<file path="config.mk">
export PLATFORM = asap7
export DESIGN_NAME = pipe_share_arb
export DESIGN_NICKNAME = d
export VERILOG_FILES = /design/src/rtl/pipe_share_arb.sv
export SDC_FILE = /design/constraint.sdc
export NUM_CORES = 1
export LEC_CHECK = 0
export BUFFER_PORTS_ARGS = -buffer_cell BUFx2_ASAP7_75t_R
export CAP_MARGIN = 30
export CORE_UTILIZATION = 35
export CORNER = WC
export CTS_BUF_LIST = BUFx8_ASAP7_75t_R
export CTS_CLUSTER_SIZE = 40
export DETAILED_ROUTE_END_ITERATION = 7
export SKIP_LAST_GASP = 1
export SLEW_MARGIN = 10
export SYNTH_ARGS = -nofsm -noshare
export SYNTH_HDL_FRONTEND = slang
export SYNTH_SLANG_ARGS = --single-unit
</file>
<file path="constraint.sdc">
# times in ps, capacitances in fF
create_clock -name clk_i -period 1530 [get_ports clk_i]
set_input_delay 153 -clock clk_i [delete_from_list [all_inputs] [get_ports clk_i]]
set_output_delay 153 -clock clk_i [all_outputs]
set_load 0.5 [all_outputs]
</file>
<file path="src/rtl/pipe_share_arb.sv">
// pipe_share_arb: shares one in-order, fixed-latency valid/ready pipeline
// between NUM_REQ requesters.
//  - The input side is a round-robin arbiter with zero added latency.
//  - Each granted requester ID is pushed into a tag FIFO.
//  - The FIFO head steers every pipeline result back to its originator.
// Optional: define PIPE_SHARE_ARB_STATS_EN to add saturating per-requester
// grant counters (grant_cnt_o) with a synchronous clear (stats_clr_i).

`ifdef PIPE_SHARE_ARB_STATS_EN
// Saturating 16-bit grant counter for one requester; clear beats increment.
module pipe_share_arb_cnt (
    input  logic        clk_i,
    input  logic        reset_ni,
    input  logic        clr_i,
    input  logic        inc_i,
    output logic [15:0] cnt_o
);
    logic [15:0] cnt_q, cnt_d;

    // Next count: clear wins, otherwise increment until all-ones.
    always_comb begin
        cnt_d = cnt_q;
        if (clr_i)
            cnt_d = '0;
        else if (inc_i && (cnt_q != 16'hFFFF))
            cnt_d = cnt_q + 16'd1;
    end

    // Counter register.
    always_ff @(posedge clk_i or negedge reset_ni) begin
        if (!reset_ni) cnt_q <= '0;
        else           cnt_q <= cnt_d;
    end

    assign cnt_o = cnt_q;
endmodule
`endif

module pipe_share_arb #(
    parameter int NUM_REQ   = 4,
    parameter int DATA_W    = 5,
    parameter int TAG_DEPTH = 8
) (
    input  logic                        clk_i,
    input  logic                        reset_ni,
    input  logic [NUM_REQ*DATA_W-1:0]   req_val_i,
    input  logic [NUM_REQ-1:0]          req_valid_i,
    output logic [NUM_REQ-1:0]          req_rdy_o,
    output logic [DATA_W-1:0]           pipe_in_val_o,
    output logic                        pipe_in_valid_o,
    input  logic                        pipe_in_rdy_i,
    input  logic [DATA_W-1:0]           pipe_out_val_i,
    input  logic                        pipe_out_valid_i,
    output logic                        pipe_out_rdy_o,
    output logic [DATA_W-1:0]           rsp_val_o,
    output logic [NUM_REQ-1:0]          rsp_valid_o,
    input  logic [NUM_REQ-1:0]          rsp_rdy_i,
    output logic                        busy_o,
    output logic                        err_o
`ifdef PIPE_SHARE_ARB_STATS_EN
    ,
    input  logic                        stats_clr_i,
    output logic [NUM_REQ*16-1:0]       grant_cnt_o
`endif
);
    localparam int ID_W = $clog2(NUM_REQ);
    localparam int AW   = $clog2(TAG_DEPTH);
    localparam int CW   = AW + 1;

    typedef logic [ID_W-1:0] id_t;

    logic [NUM_REQ-1:0][DATA_W-1:0] req_pay;
    assign req_pay = req_val_i;

    id_t           rr_ptr_q, rr_ptr_d;
    id_t           grant;
    id_t           head;
    logic          found;
    logic          any_req;
    logic          tag_full, tag_empty;
    logic          push, pop;
    logic [AW-1:0] wr_ptr_q, wr_ptr_d;
    logic [AW-1:0] rd_ptr_q, rd_ptr_d;
    logic [CW-1:0] count_q, count_d;
    id_t           tag_mem_q [TAG_DEPTH];
    id_t           tag_mem_d [TAG_DEPTH];
    logic          err_q, err_d;

    assign any_req   = |req_valid_i;
    assign tag_full  = (count_q == CW'(TAG_DEPTH));
    assign tag_empty = (count_q == '0);

    // Round-robin search: first valid requester at or after rr_ptr, wrapping.
    always_comb begin
        int j;
        found = 1'b0;
        grant = '0;
        for (int i = 0; i < NUM_REQ; i++) begin
            j = int'(rr_ptr_q) + i;
            if (j >= NUM_REQ) j = j - NUM_REQ;
            if (!found && req_valid_i[j[ID_W-1:0]]) begin
                found = 1'b1;
                grant = id_t'(j);
            end
        end
    end

    // Input side: valid ignores downstream ready; everything gated by reset
    // so no handshake is visible while reset_ni is low.
    assign pipe_in_valid_o = reset_ni && any_req && !tag_full;
    assign pipe_in_val_o   = req_pay[grant];
    assign push            = pipe_in_valid_o && pipe_in_rdy_i;

    // One-hot request ready to the granted requester only.
    always_comb begin
        req_rdy_o = '0;
        if (push) req_rdy_o[grant] = 1'b1;
    end

    // Output side: the FIFO head owns the current pipeline result.
    assign head           = tag_mem_q[rd_ptr_q];
    assign rsp_val_o      = pipe_out_val_i;
    assign pipe_out_rdy_o = reset_ni && !tag_empty && rsp_rdy_i[head];
    assign pop            = pipe_out_valid_i && pipe_out_rdy_o;

    // One-hot response valid towards the head requester.
    always_comb begin
        rsp_valid_o = '0;
        if (reset_ni && pipe_out_valid_i && !tag_empty) rsp_valid_o[head] = 1'b1;
    end

    // Next-state for arbiter pointer, tag FIFO and sticky error.
    always_comb begin
        rr_ptr_d  = rr_ptr_q;
        wr_ptr_d  = wr_ptr_q;
        rd_ptr_d  = rd_ptr_q;
        count_d   = count_q;
        tag_mem_d = tag_mem_q;
        err_d     = err_q | (pipe_out_valid_i && tag_empty);
        if (push) begin
            tag_mem_d[wr_ptr_q] = grant;
            wr_ptr_d            = wr_ptr_q + AW'(1);
            rr_ptr_d            = (grant == id_t'(NUM_REQ - 1)) ? '0 : grant + id_t'(1);
        end
        if (pop)
            rd_ptr_d = rd_ptr_q + AW'(1);
        // Simultaneous push/pop leaves the occupancy unchanged.
        if (push && !pop)
            count_d = count_q + CW'(1);
        else if (pop && !push)
            count_d = count_q - CW'(1);
    end

    // State registers; in-flight tags are dropped on reset.
    always_ff @(posedge clk_i or negedge reset_ni) begin
        if (!reset_ni) begin
            rr_ptr_q <= '0;
            wr_ptr_q <= '0;
            rd_ptr_q <= '0;
            count_q  <= '0;
            err_q    <= 1'b0;
            for (int i = 0; i < TAG_DEPTH; i++) tag_mem_q[i] <= '0;
        end else begin
            rr_ptr_q  <= rr_ptr_d;
            wr_ptr_q  <= wr_ptr_d;
            rd_ptr_q  <= rd_ptr_d;
            count_q   <= count_d;
            err_q     <= err_d;
            tag_mem_q <= tag_mem_d;
        end
    end

    assign busy_o = !tag_empty;
    assign err_o  = err_q;

`ifdef PIPE_SHARE_ARB_STATS_EN
    for (genvar k = 0; k < NUM_REQ; k++) begin : g_cnt
        pipe_share_arb_cnt u_cnt (
            .clk_i    (clk_i),
            .reset_ni (reset_ni),
            .clr_i    (stats_clr_i),
            .inc_i    (push && (grant == id_t'(k))),
            .cnt_o    (grant_cnt_o[k*16 +: 16])
        );
    end
`endif
endmodule

</file>
==> qor.csv, run 1 <==
stage,metric,value,unit
route,M3 WL,276,um
place,hpwl dp,467,um
clocking,PostCTS Resize Cnt,0,
clocking,Root Buffer Master,BUFx8,
route,Routed Antenna Nets,0,
clocking,hold_buf cts,0,
worst_setup_path,"Req. time, crit path",1377,ps
clocking,Max clock buf depth,2,
grt,pin count of the biggest net entering global routing,21,
yosys,Synth top area share,35.9,%
yosys,Post-synth ARST share,100,%
route,M4 WL,70,um
place,Post-Place Cells,365,
pwr,Leak,0.354,uW
worst_setup_path,critical path class,in -> out,
route,highest metal used,M5,
worst_setup_path,Crit. End Element,primary output,
clocking,clk slew on worst S/H paths,19,ps
die,die area,129,um2
final_layout,ant diodes,0,
timing,final slew viol count,0,
die,die extent in y,11.4,um
final_layout,design area,37.1,um2
timing,final hold violations,0,
final_layout,Layout Cells excl Fill,374,
timing,Final Setup Violations,0,
yosys,Yosys reg bits,29,
pwr,VDD IR max,0.856,mV
hold_path,hold crit path type,reg -> reg,
yosys,Ys Warns,1,
timing,Worst slew margin,44.9,%
timing,RSZ-0062 raised after global routing,no,
yosys,sequential element share of the synthesized area,35.9,%
clocking,clock sinks,29,
worst_setup_path,CP startpoint kind,primary input,
route,M2 WL,243,um
timing,fmax,1390,MHz
pwr,power density cells,3400,mW/mm2
clocking,CTS tree,built,
route,DRT Pass-1 Iters,3,
final_layout,Fillers,491,
worst_setup_path,Critical Path AT,567,ps
final_layout,P&R area growth vs syn,21.2,%
grt,GR Overflow Total,0,
route,vias per cell,6.13,
route,via count,2294,
grt,number of global-route vias before repair,2047,
clocking,post-CTS setup buffers,0,
die,core area,85.3,um2
place,PortBufs,48,
timing,crit share post-route,47.1,%
pwr,overall power,126,uW
route,Residual DRC,0,
final_layout,fraction of layout cells with a size suffix above 1,41.2,%
timing,Slew @ Worst Pin,176,ps
route,DRT iter0 DRCs,60,
clocking,CTS buffer count,5,
yosys,largest area contributor in the netlist,DFFASRHQNx1,
run,max-cap viol count,0,
route,wire length per cell,1.62,um
yosys,top post-synthesis cells by area,"DFFASRHQNx1 36%, AND2x2 9.1%, AO21x1 8.8%",
worst_setup_path,CP Max Fanout,18,
timing,post-layout min period,720,ps
route,final WL,606,um
grt,first-pass GRT wire length,964,um
grt,GRT Total Usage,5.94,%
timing,hold slack,80.2,ps
place,routability cong.,0.534,
die,I/O Pins,59,
die,# rows,34,
die,Die Wd,11.4,um
timing,Post-Route Setup TNS,0,ps
timing,Fin Clk Skew,2.87,ps
yosys,Netlist cell types,31,
die,Initial Util,35.9,%
yosys,Post-synth top flop,DFFASRHQNx1,
clocking,clock latency on the worst-skew pair,65,ps
final_layout,post-layout net count,343,
clocking,H-tree depth,2,
yosys,"Cell Area, Synth",30.6,um2
yosys,Syn Area/Cell,0.129,um2
yosys,synthesized instance count,238,
status,status,"finished, final reports clean",
place,placed cell area,35.9,um2
cells in the final DEF (no fill, tap or decap), types with 6 or more instances in the layout:
| cell | instances |
|---|---|
| DFFASRHQNx1 | 29 |
| AO21x1 | 31 |
| INVx1 | 17 |
| AOI21x1 | 7 |
| BUFx2 | 49 |
| AND3x1 | 7 |
| NAND2x1 | 15 |
| BUFx8 | 6 |
| NOR2x1 | 15 |
| AND2x2 | 32 |
| TIEHIx1 | 29 |
| OA21x2 | 14 |
| XNOR2x2 | 7 |
| OA211x2 | 6 |
| OR3x1 | 8 |
through the flow:
step	util (%)	setup slack [ps]
global placement	42.0	774
floorplan	-	924
CTS	43.4	807
finish	43.6	810
global route	43.6	785
detailed placement	42.0	753
flip-flops by register name, indices dropped and copies added, names as in the netlist:
name / flops
tag_mem_q: 16
rd_ptr_q: 3
err_o: 1
rr_ptr_q: 2
count_q: 4
wr_ptr_q: 3
Yosys cell counts, types with 4 or more instances:
master / instances
AND2x2: 32
AND3x1: 7
AND4x1: 4
AO21x1: 31
AOI21x1: 7
BUFx2: 14
DFFASRHQNx1: 29
INVx1: 16
NAND2x1: 15
NOR2x1: 15
OA211x2: 6
OA21x2: 14
OR2x2: 5
OR3x1: 8
OR4x1: 5
XNOR2x2: 7
routing by layer:
metal	vias up	GRT usage [%]
M7	-	0
M6	0	0
M5	0	1.72
M4	23	2.91
M3	136	11.1
M2	1237	13.5
M1	898	-
critical path: stages:
cell and delay [ps]:
BUFx2 59, BUFx2 82, OA211x2 90, NAND2x1 82, OR3x1 51, INVx1 12, BUFx2 27
area by class of cell:
type	instances	area, um2	share of cell area (%)
timing repair buffer	50	3.69	9.93
sequential	29	11.0	29.6
tap	68	1.98	5.34
clock buffer	6	1.05	2.83
multi-input combinational	172	17.2	46.3
tie	29	1.27	3.42
clock inverter	2	0.117	0.314
inverter	18	0.831	2.24
cell families after synthesis:
group,share of synthesized area [%]
AO/OA/AOI/OAI,23.0
XOR/XNOR,4.19
adder cells (fa/ha/maj),0.666
buffers and inverters,7.85
flip-flops,35.9
other,0.143
AND/OR/NAND/NOR,28.3
report_power, final:
part / switching, uW / internal [uW]
clock: 6.25 / 10.7
sequential: 11.0 / 31.2
combinational: 30.1 / 36.6
total: 47.3 / 78.5
path summary, 6_finish.rpt:
| kind | startpoint | depth (start not counted) | slack (ps) | endpoint |
|---|---|---|---|---|
| worst min register to register | err_o | 1 | 80 | err_o |
| worst min-delay path | err_o | 1 | 80 | err_o |
| min in group asynchronous | reset_ni | 1 | 98 | rd_ptr_q[1] |
| worst max register to register | rd_ptr_q[0] | 10 | 857 | count_q[1] |
| worst max-delay path | reset_ni | 7 | 810 | req_rdy_o[0] |
| max in group asynchronous | reset_ni | 2 | 1304 | wr_ptr_q[0] |
Note: power is estimated with default switching activity, not from simulation.
==> inputs of run 2 (changes only) <==
==> constraint.sdc (replaced) <==
# times in ps, capacitances in fF
create_clock -name clk_i -period 680 [get_ports clk_i]
set_input_delay 68 -clock clk_i [delete_from_list [all_inputs] [get_ports clk_i]]
set_output_delay 68 -clock clk_i [all_outputs]
set_load 0.5 [all_outputs]
==> run 2 against run 1 <==
Hold slack worse by 58 ps. Combinational power up 130%. First-iteration DRC count down 68%. Highest routed layer unchanged. Count of clock-buffer cells in the layout unchanged. Utilization up 0.29 points. Non-clock buffer count up 5. Critical path depth up 3.
==> qor.csv, run 2 (synthesized netlist as in run 1, its figures left out) <==
stage,metric,value,unit,change
status,status,"finished, final reports clean",,unchanged
die,Die Wd,11.4,um,unchanged
clocking,CTS buffer count,5,,unchanged
worst_setup_path,"Req. time, crit path",716,ps,was 1377 ps
timing,RSZ-0062 raised after global routing,no,,unchanged
pwr,power density cells,7550,mW/mm2,was 3400 mW/mm2
route,vias per cell,5.96,,was 6.13
clocking,clock sinks,29,,unchanged
worst_setup_path,CP startpoint kind,flip-flop,,was primary input
final_layout,number of flip-flops in the largest register,16,,unchanged
clocking,clock latency on the worst-skew pair,65,ps,about the same
worst_setup_path,slowest CP cell,DFFASRHQNx1,,was OA211x2
clocking,H-tree depth,2,,unchanged
final_layout,most frequent cells in the layout,"55 x BUFx2, 32 x AND2x2, 31 x AO21x1",,"was 49 x BUFx2, 32 x AND2x2, 31 x AO21x1"
route,M3 WL,267,um,was 276 um
pwr,VDD IR max,1.73,mV,was 0.856 mV
final_layout,fraction of layout cells with a size suffix above 1,41.9,%,was 41.2%
clocking,clk slew on worst S/H paths,20,ps,was 19 ps
clocking,post-CTS setup buffers,0,,unchanged
final_layout,"commonest non-fill, non-tap cell in the layout",BUFx2,,unchanged
worst_setup_path,RR Startpoint,rd_ptr_q[0],,unchanged
pwr,internal power,178,uW,was 78.5 uW
worst_setup_path,"Largest delay share family, worst path",compound AO/OA/AOI/OAI gates,,was buffers and inverters
final_layout,ant diodes,0,,unchanged
place,Post-Place Cells,370,,was 365
pwr,clock power share,13.2,%,was 13.4%
final_layout,P&R area growth vs syn,22.0,%,was 21.2%
grt,GR Overflow Total,0,,unchanged
route,Routed Antenna Nets,0,,unchanged
route,wire length per cell,1.57,um,was 1.62 um
timing,Worst slew margin,40.6,%,was 44.9%
hold_path,hold crit path type,in -> async,,was reg -> reg
final_layout,Seq. cell area,11.0,um2,unchanged
final_layout,Layout Cells excl Fill,378,,was 374
die,# rows,34,,unchanged
pwr,Leak,0.357,uW,was 0.354 uW
timing,Final Setup Violations,0,,unchanged
pwr,Sw Share,36.9,%,was 37.5%
worst_setup_path,origin of the worst setup path,rd_ptr_q[0],,was reset_ni
route,DRT Pass-1 Iters,2,,was 3
timing,Fin Clk Skew,2.85,ps,was 2.87 ps
grt,GRT Total Usage,6.11,%,was 5.94%
clocking,Root Buffer Master,BUFx8,,unchanged
timing,final hold violations,0,,unchanged
route,M2 WL,242,um,was 243 um
clocking,hold_buf cts,1,,was 0
route,M4 WL,67,um,was 70 um
place,routability cong.,0.529,,was 0.534
timing,final slew viol count,0,,unchanged
worst_setup_path,worst path cell trace,INVx3 > AO21x1 > OAI22x1 > OR3x1 > OA211x2 > AOI211x1 > FAx1 > NOR2x1 > OAI21x1 > OA211x2,,was BUFx2 > BUFx2 > OA211x2 > NAND2x1 > OR3x1 > INVx1 > BUFx2
grt,pin count of the biggest net entering global routing,28,,was 21
place,PortBufs,48,,unchanged
clocking,Max clock buf depth,2,,unchanged
die,core area,85.3,um2,unchanged
worst_setup_path,WP buf/inv,1,,was 4
run,max-cap viol count,0,,unchanged
worst_setup_path,critical path class,reg -> reg,,was in -> out
final_layout,post-layout net count,348,,was 343
die,Initial Util,35.9,%,unchanged
place,hpwl dp,466,um,was 467 um
timing,fmax,1560,MHz,
clocking,CTS tree,built,,unchanged
timing,Slew @ Worst Pin,190,ps,was 176 ps
final_layout,Top reg by flops,tag_mem_q,,unchanged
pwr,register share of total power,32.5,%,was 33.5%
grt,first-pass GRT wire length,997,um,was 964 um
route,DRT iter0 DRCs,19,,was 60
place,pre-CTS setup slack,42.2,ps,was 753 ps
worst_setup_path,most frequent CP cell,OA211x2,,was BUFx2
grt,number of global-route vias before repair,2131,,"was 2,047"
die,die extent in y,11.4,um,unchanged
timing,crit share post-route,94.2,%,
timing,post-layout min period,641,ps,
final_layout,top flop regs,"tag_mem_q x16, count_q x4",,unchanged
pwr,combinational power share,54.3,%,was 53.1%
final_layout,Multi-input gate area,17.2,um2,unchanged
route,via count,2252,,"was 2,294"
die,die area,129,um2,unchanged
timing,Setup WS post-layout,39.3,ps,was 810 ps
clocking,PostCTS Resize Cnt,0,,unchanged
final_layout,Fillers,468,,was 491
die,I/O Pins,59,,unchanged
route,final WL,595,um,was 606 um
worst_setup_path,Max stage delay on crit path,146,ps,was 90 ps
worst_setup_path,Critical Path AT,677,ps,was 567 ps
timing,Post-Route Setup TNS,0,ps,unchanged
route,Residual DRC,0,,unchanged
pwr,Sw Pwr,104,uW,was 47.3 uW
worst_setup_path,Crit. End Element,flip-flop,,was primary output
worst_setup_path,CP Max Fanout,12,,was 18
==> run 2: cell count changes in the layout (fill, tap and decap cells not counted), sizes merged <==
| cell | change |
|---|---|
| BUF | +5 |
| INV | -1 |
==> run 2: cell type report <==
type	instances	share of cell area (%)
Tap cell	68	5.30
Timing Repair Buffer	55	10.7
Clock buffer	6	2.81
Inverter	18	2.22
Tie cell	29	3.39
Sequential cell	29	29.4
Clock inverter	1	0.117
Multi-Input combinational cell	172	46.0
==> run 2: worst paths after layout <==
kind	slack, ps	end	cells after the start
max	39	count_q[1]	10
min	22	err_o	2
min reg2reg	80	err_o	1
max in group asynchronous	521	tag_mem_q[4]	3
max reg2reg	39	count_q[1]	10
min in group clk_i	37	err_o	3
==> run 2: metal layers <==
metal	share of wire (%)	vias up	GRT usage, %
M7	0	-	0
M6	0	0	0
M5	2.9	0	2.15
M4	11	22	3.16
M3	45	102	11.5
M2	41	1221	13.3
M1	-	907	-
==> run 2: through the flow <==
| stage | hold WS [ps] | cell area (um2) | utilization (%) | total power [uW] |
|---|---|---|---|---|
| floorplan | 39.8 | 31.9 | - | 230 |
| global placement | 69.6 | 36.2 | 42.5 | 246 |
| detailed placement | 70.0 | 36.2 | 42.5 | 246 |
| CTS | 22.1 | 37.4 | 43.8 | 284 |
| global route | 21.3 | 37.4 | 43.8 | 295 |
| finish | 21.8 | 37.4 | 43.8 | 282 |
==> run 2: power groups by stage <==
stage | Combinational [uW] | Sequential (uW) | Clock [uW]
floorplan | 143 | 87.4 | 0
global placement | 153 | 92.7 | 0
detailed placement | 154 | 92.5 | 0
CTS | 154 | 91.9 | 37.6
global route | 163 | 93.5 | 39.2
finish | 153 | 91.6 | 37.2
==> inputs of run 3 (changes only) <==
--- a/config.mk
+++ b/config.mk
@@ -7,7 +7,7 @@
 export LEC_CHECK = 0
 export BUFFER_PORTS_ARGS = -buffer_cell BUFx2_ASAP7_75t_R
 export CAP_MARGIN = 30
-export CORE_UTILIZATION = 35
+export CORE_UTILIZATION = 30
 export CORNER = WC
 export CTS_BUF_LIST = BUFx8_ASAP7_75t_R
 export CTS_CLUSTER_SIZE = 40
==> run 3 against run 2 <==
First-iteration DRC count rose by 120%. Sequential share of layout area fell by 0.28 points. Clock power is 13% higher. Critical path depth is the same. Final cell count rose by 1.9%. Maximum frequency is 0.14% lower. Setup slack worse by 0.92 ps. Utilization shrank 6.2 points. Count of clock-buffer cells in the layout is 1 higher. Sequential power barely moved. Critical endpoint unchanged.
==> qor.csv, run 3 (synthesized netlist as in run 1, its figures left out) <==
stage,metric,value,unit,change
status,status,"finished, final reports clean",,unchanged
worst_setup_path,worst r2r path cells,10,,unchanged
worst_setup_path,Max stage delay on crit path,148,ps,was 146 ps
final_layout,"commonest non-fill, non-tap cell in the layout",BUFx2,,unchanged
clocking,clock sinks,29,,unchanged
timing,fmax,1560,MHz,about the same
worst_setup_path,CP Max Fanout,12,,unchanged
timing,post-layout min period,642,ps,was 641 ps
grt,pin count of the biggest net entering global routing,28,,unchanged
final_layout,most frequent cells in the layout,"55 x BUFx2, 32 x AND2x2, 31 x AO21x1",,unchanged
final_layout,P&R area growth vs syn,23.2,%,was 22.0%
worst_setup_path,most frequent CP cell,OA211x2,,unchanged
clocking,Max clock buf depth,2,,unchanged
worst_setup_path,RR Startpoint,rd_ptr_q[0],,unchanged
run,max-cap viol count,0,,unchanged
route,DRT iter0 DRCs,42,,was 19
clocking,CTS tree,built,,unchanged
place,PortBufs,48,,unchanged
clocking,clock latency on the worst-skew pair,66,ps,was 65 ps
route,M3 WL,290,um,was 267 um
route,DRT Pass-1 Iters,2,,unchanged
worst_setup_path,reg2reg end,count_q[1],,unchanged
final_layout,ant diodes,0,,unchanged
worst_setup_path,R2R Setup Slk,38,ps,was 39 ps
worst_setup_path,CP startpoint kind,flip-flop,,unchanged
worst_setup_path,worst path cell trace,INVx3 > AO21x1 > OAI22x1 > OR3x1 > OA211x2 > AOI211x1 > FAx1 > NOR2x1 > OAI21x1 > OA211x2,,unchanged
route,wire length per cell,1.65,um,was 1.57 um
die,core area,100,um2,was 85.3 um2
die,Die Wd,12.1,um,was 11.4 um
grt,GRT Total Usage,5.44,%,was 6.11%
grt,GR Overflow Total,0,,unchanged
die,die extent in y,12.1,um,was 11.4 um
timing,Final Setup Violations,0,,unchanged
clocking,Root Buffer Master,BUFx8,,unchanged
clocking,CTS buffer count,5,,unchanged
grt,first-pass GRT wire length,1050,um,was 997 um
timing,final hold violations,0,,unchanged
final_layout,Top reg by flops,tag_mem_q,,unchanged
pwr,VDD IR max,2.14,mV,was 1.73 mV
die,I/O Pins,59,,unchanged
route,via count,2312,,"was 2,252"
timing,final slew viol count,0,,unchanged
route,Routed Antenna Nets,0,,unchanged
grt,number of global-route vias before repair,2195,,"was 2,131"
clocking,clk slew on worst S/H paths,20,ps,about the same
timing,crit share post-route,94.4,%,was 94.2%
pwr,power density cells,7640,mW/mm2,was 7550 mW/mm2
die,Initial Util,30.5,%,was 35.9%
final_layout,fraction of layout cells with a size suffix above 1,42.4,%,was 41.9%
timing,RSZ-0062 raised after global routing,no,,unchanged
final_layout,post-layout net count,348,,unchanged
route,M4 WL,56,um,was 67 um
timing,Slew @ Worst Pin,184,ps,was 190 ps
die,# rows,37,,was 34
clocking,post-CTS setup buffers,0,,unchanged
die,die area,147,um2,was 129 um2
timing,Post-Route Setup TNS,0,ps,unchanged
route,final WL,636,um,was 595 um
clocking,PostCTS Resize Cnt,0,,unchanged
final_layout,fin util,37.6,%,was 43.8%
hold_path,hold crit path type,in -> async,,unchanged
worst_setup_path,"Req. time, crit path",717,ps,was 716 ps
place,routability cong.,0.523,,was 0.529
timing,Worst slew margin,42.5,%,was 40.6%
pwr,Leak,0.361,uW,was 0.357 uW
route,vias per cell,6.01,,was 5.96
worst_setup_path,Critical Path AT,679,ps,was 677 ps
final_layout,number of flip-flops in the largest register,16,,unchanged
final_layout,top flop regs,"tag_mem_q x16, count_q x4",,unchanged
clocking,hold_buf cts,1,,unchanged
route,Residual DRC,0,,unchanged
place,hpwl dp,493,um,was 466 um
route,M2 WL,269,um,was 242 um
worst_setup_path,slowest CP cell,DFFASRHQNx1,,unchanged
worst_setup_path,Crit. End Element,flip-flop,,unchanged
worst_setup_path,critical path class,reg -> reg,,unchanged
timing,Fin Clk Skew,2.90,ps,was 2.85 ps
clocking,H-tree depth,2,,unchanged
run 3: cell count changes in the layout (fill, tap and decap cells not counted):
cell,change
BUFx8,+1
INVx1,-1
INVx2,+1
run 3: worst max-delay path: cells and delay by family, from the launching register on:
family	cells	cell delay, ps
flops	1	148
simple gates	2	91
compound gates	6	230
fa+ha+maj	1	92
buf+inv	1	50
run 3: where the power goes:
part,internal (uW),switching (uW)
logic,83.7,70.8
registers,70.3,21.2
clock network,27.5,14.4
run 3: cell type report:
type / instances / area [um2]
Multi-Input combinational cell: 172 / 17.2
Timing Repair Buffer: 55 / 4.01
Clock buffer: 7 / 1.22
Tap cell: 74 / 2.16
Fill cell: 518 / 62.6
Sequential cell: 29 / 11.0
Inverter: 18 / 0.831
Clock inverter: 1 / 0.0583
Tie cell: 29 / 1.27
run 3: worst max-delay path by stage:
stage                startpoint  cells after the start  slack, ps          to
finish              rd_ptr_q[0]                     10         38  count_q[1]
global route        rd_ptr_q[0]                     10         12  count_q[1]
CTS                 rd_ptr_q[0]                     10         38  count_q[1]
detailed placement  rd_ptr_q[0]                     10         38  count_q[1]
global placement    rd_ptr_q[0]                     10         50  count_q[1]
floorplan           rd_ptr_q[0]                     12         74  count_q[1]
run 3: metal layers:
layer  up-vias  track usage, %
M7           -               0
M6           0          0.0853
M5           2            1.87
M4          21            2.51
M3          96            10.1
M2        1285            12.3
M1         908               -
run 3: per-stage QoR:
| stage | instances | setup WS [ps] | instance area, um2 | power, uW | hold slack, ps |
|---|---|---|---|---|---|
| finish | 385 | 38.4 | 37.7 | 288 | 20.2 |
| global route | 385 | 12.3 | 37.7 | 300 | 20.0 |
| floorplan | 266 | 74.2 | 31.9 | 230 | 39.8 |
| CTS | 385 | 37.6 | 37.7 | 290 | 20.5 |
| global placement | 376 | 49.9 | 36.4 | 246 | 69.6 |
| detailed placement | 376 | 38.3 | 36.4 | 247 | 69.9 |
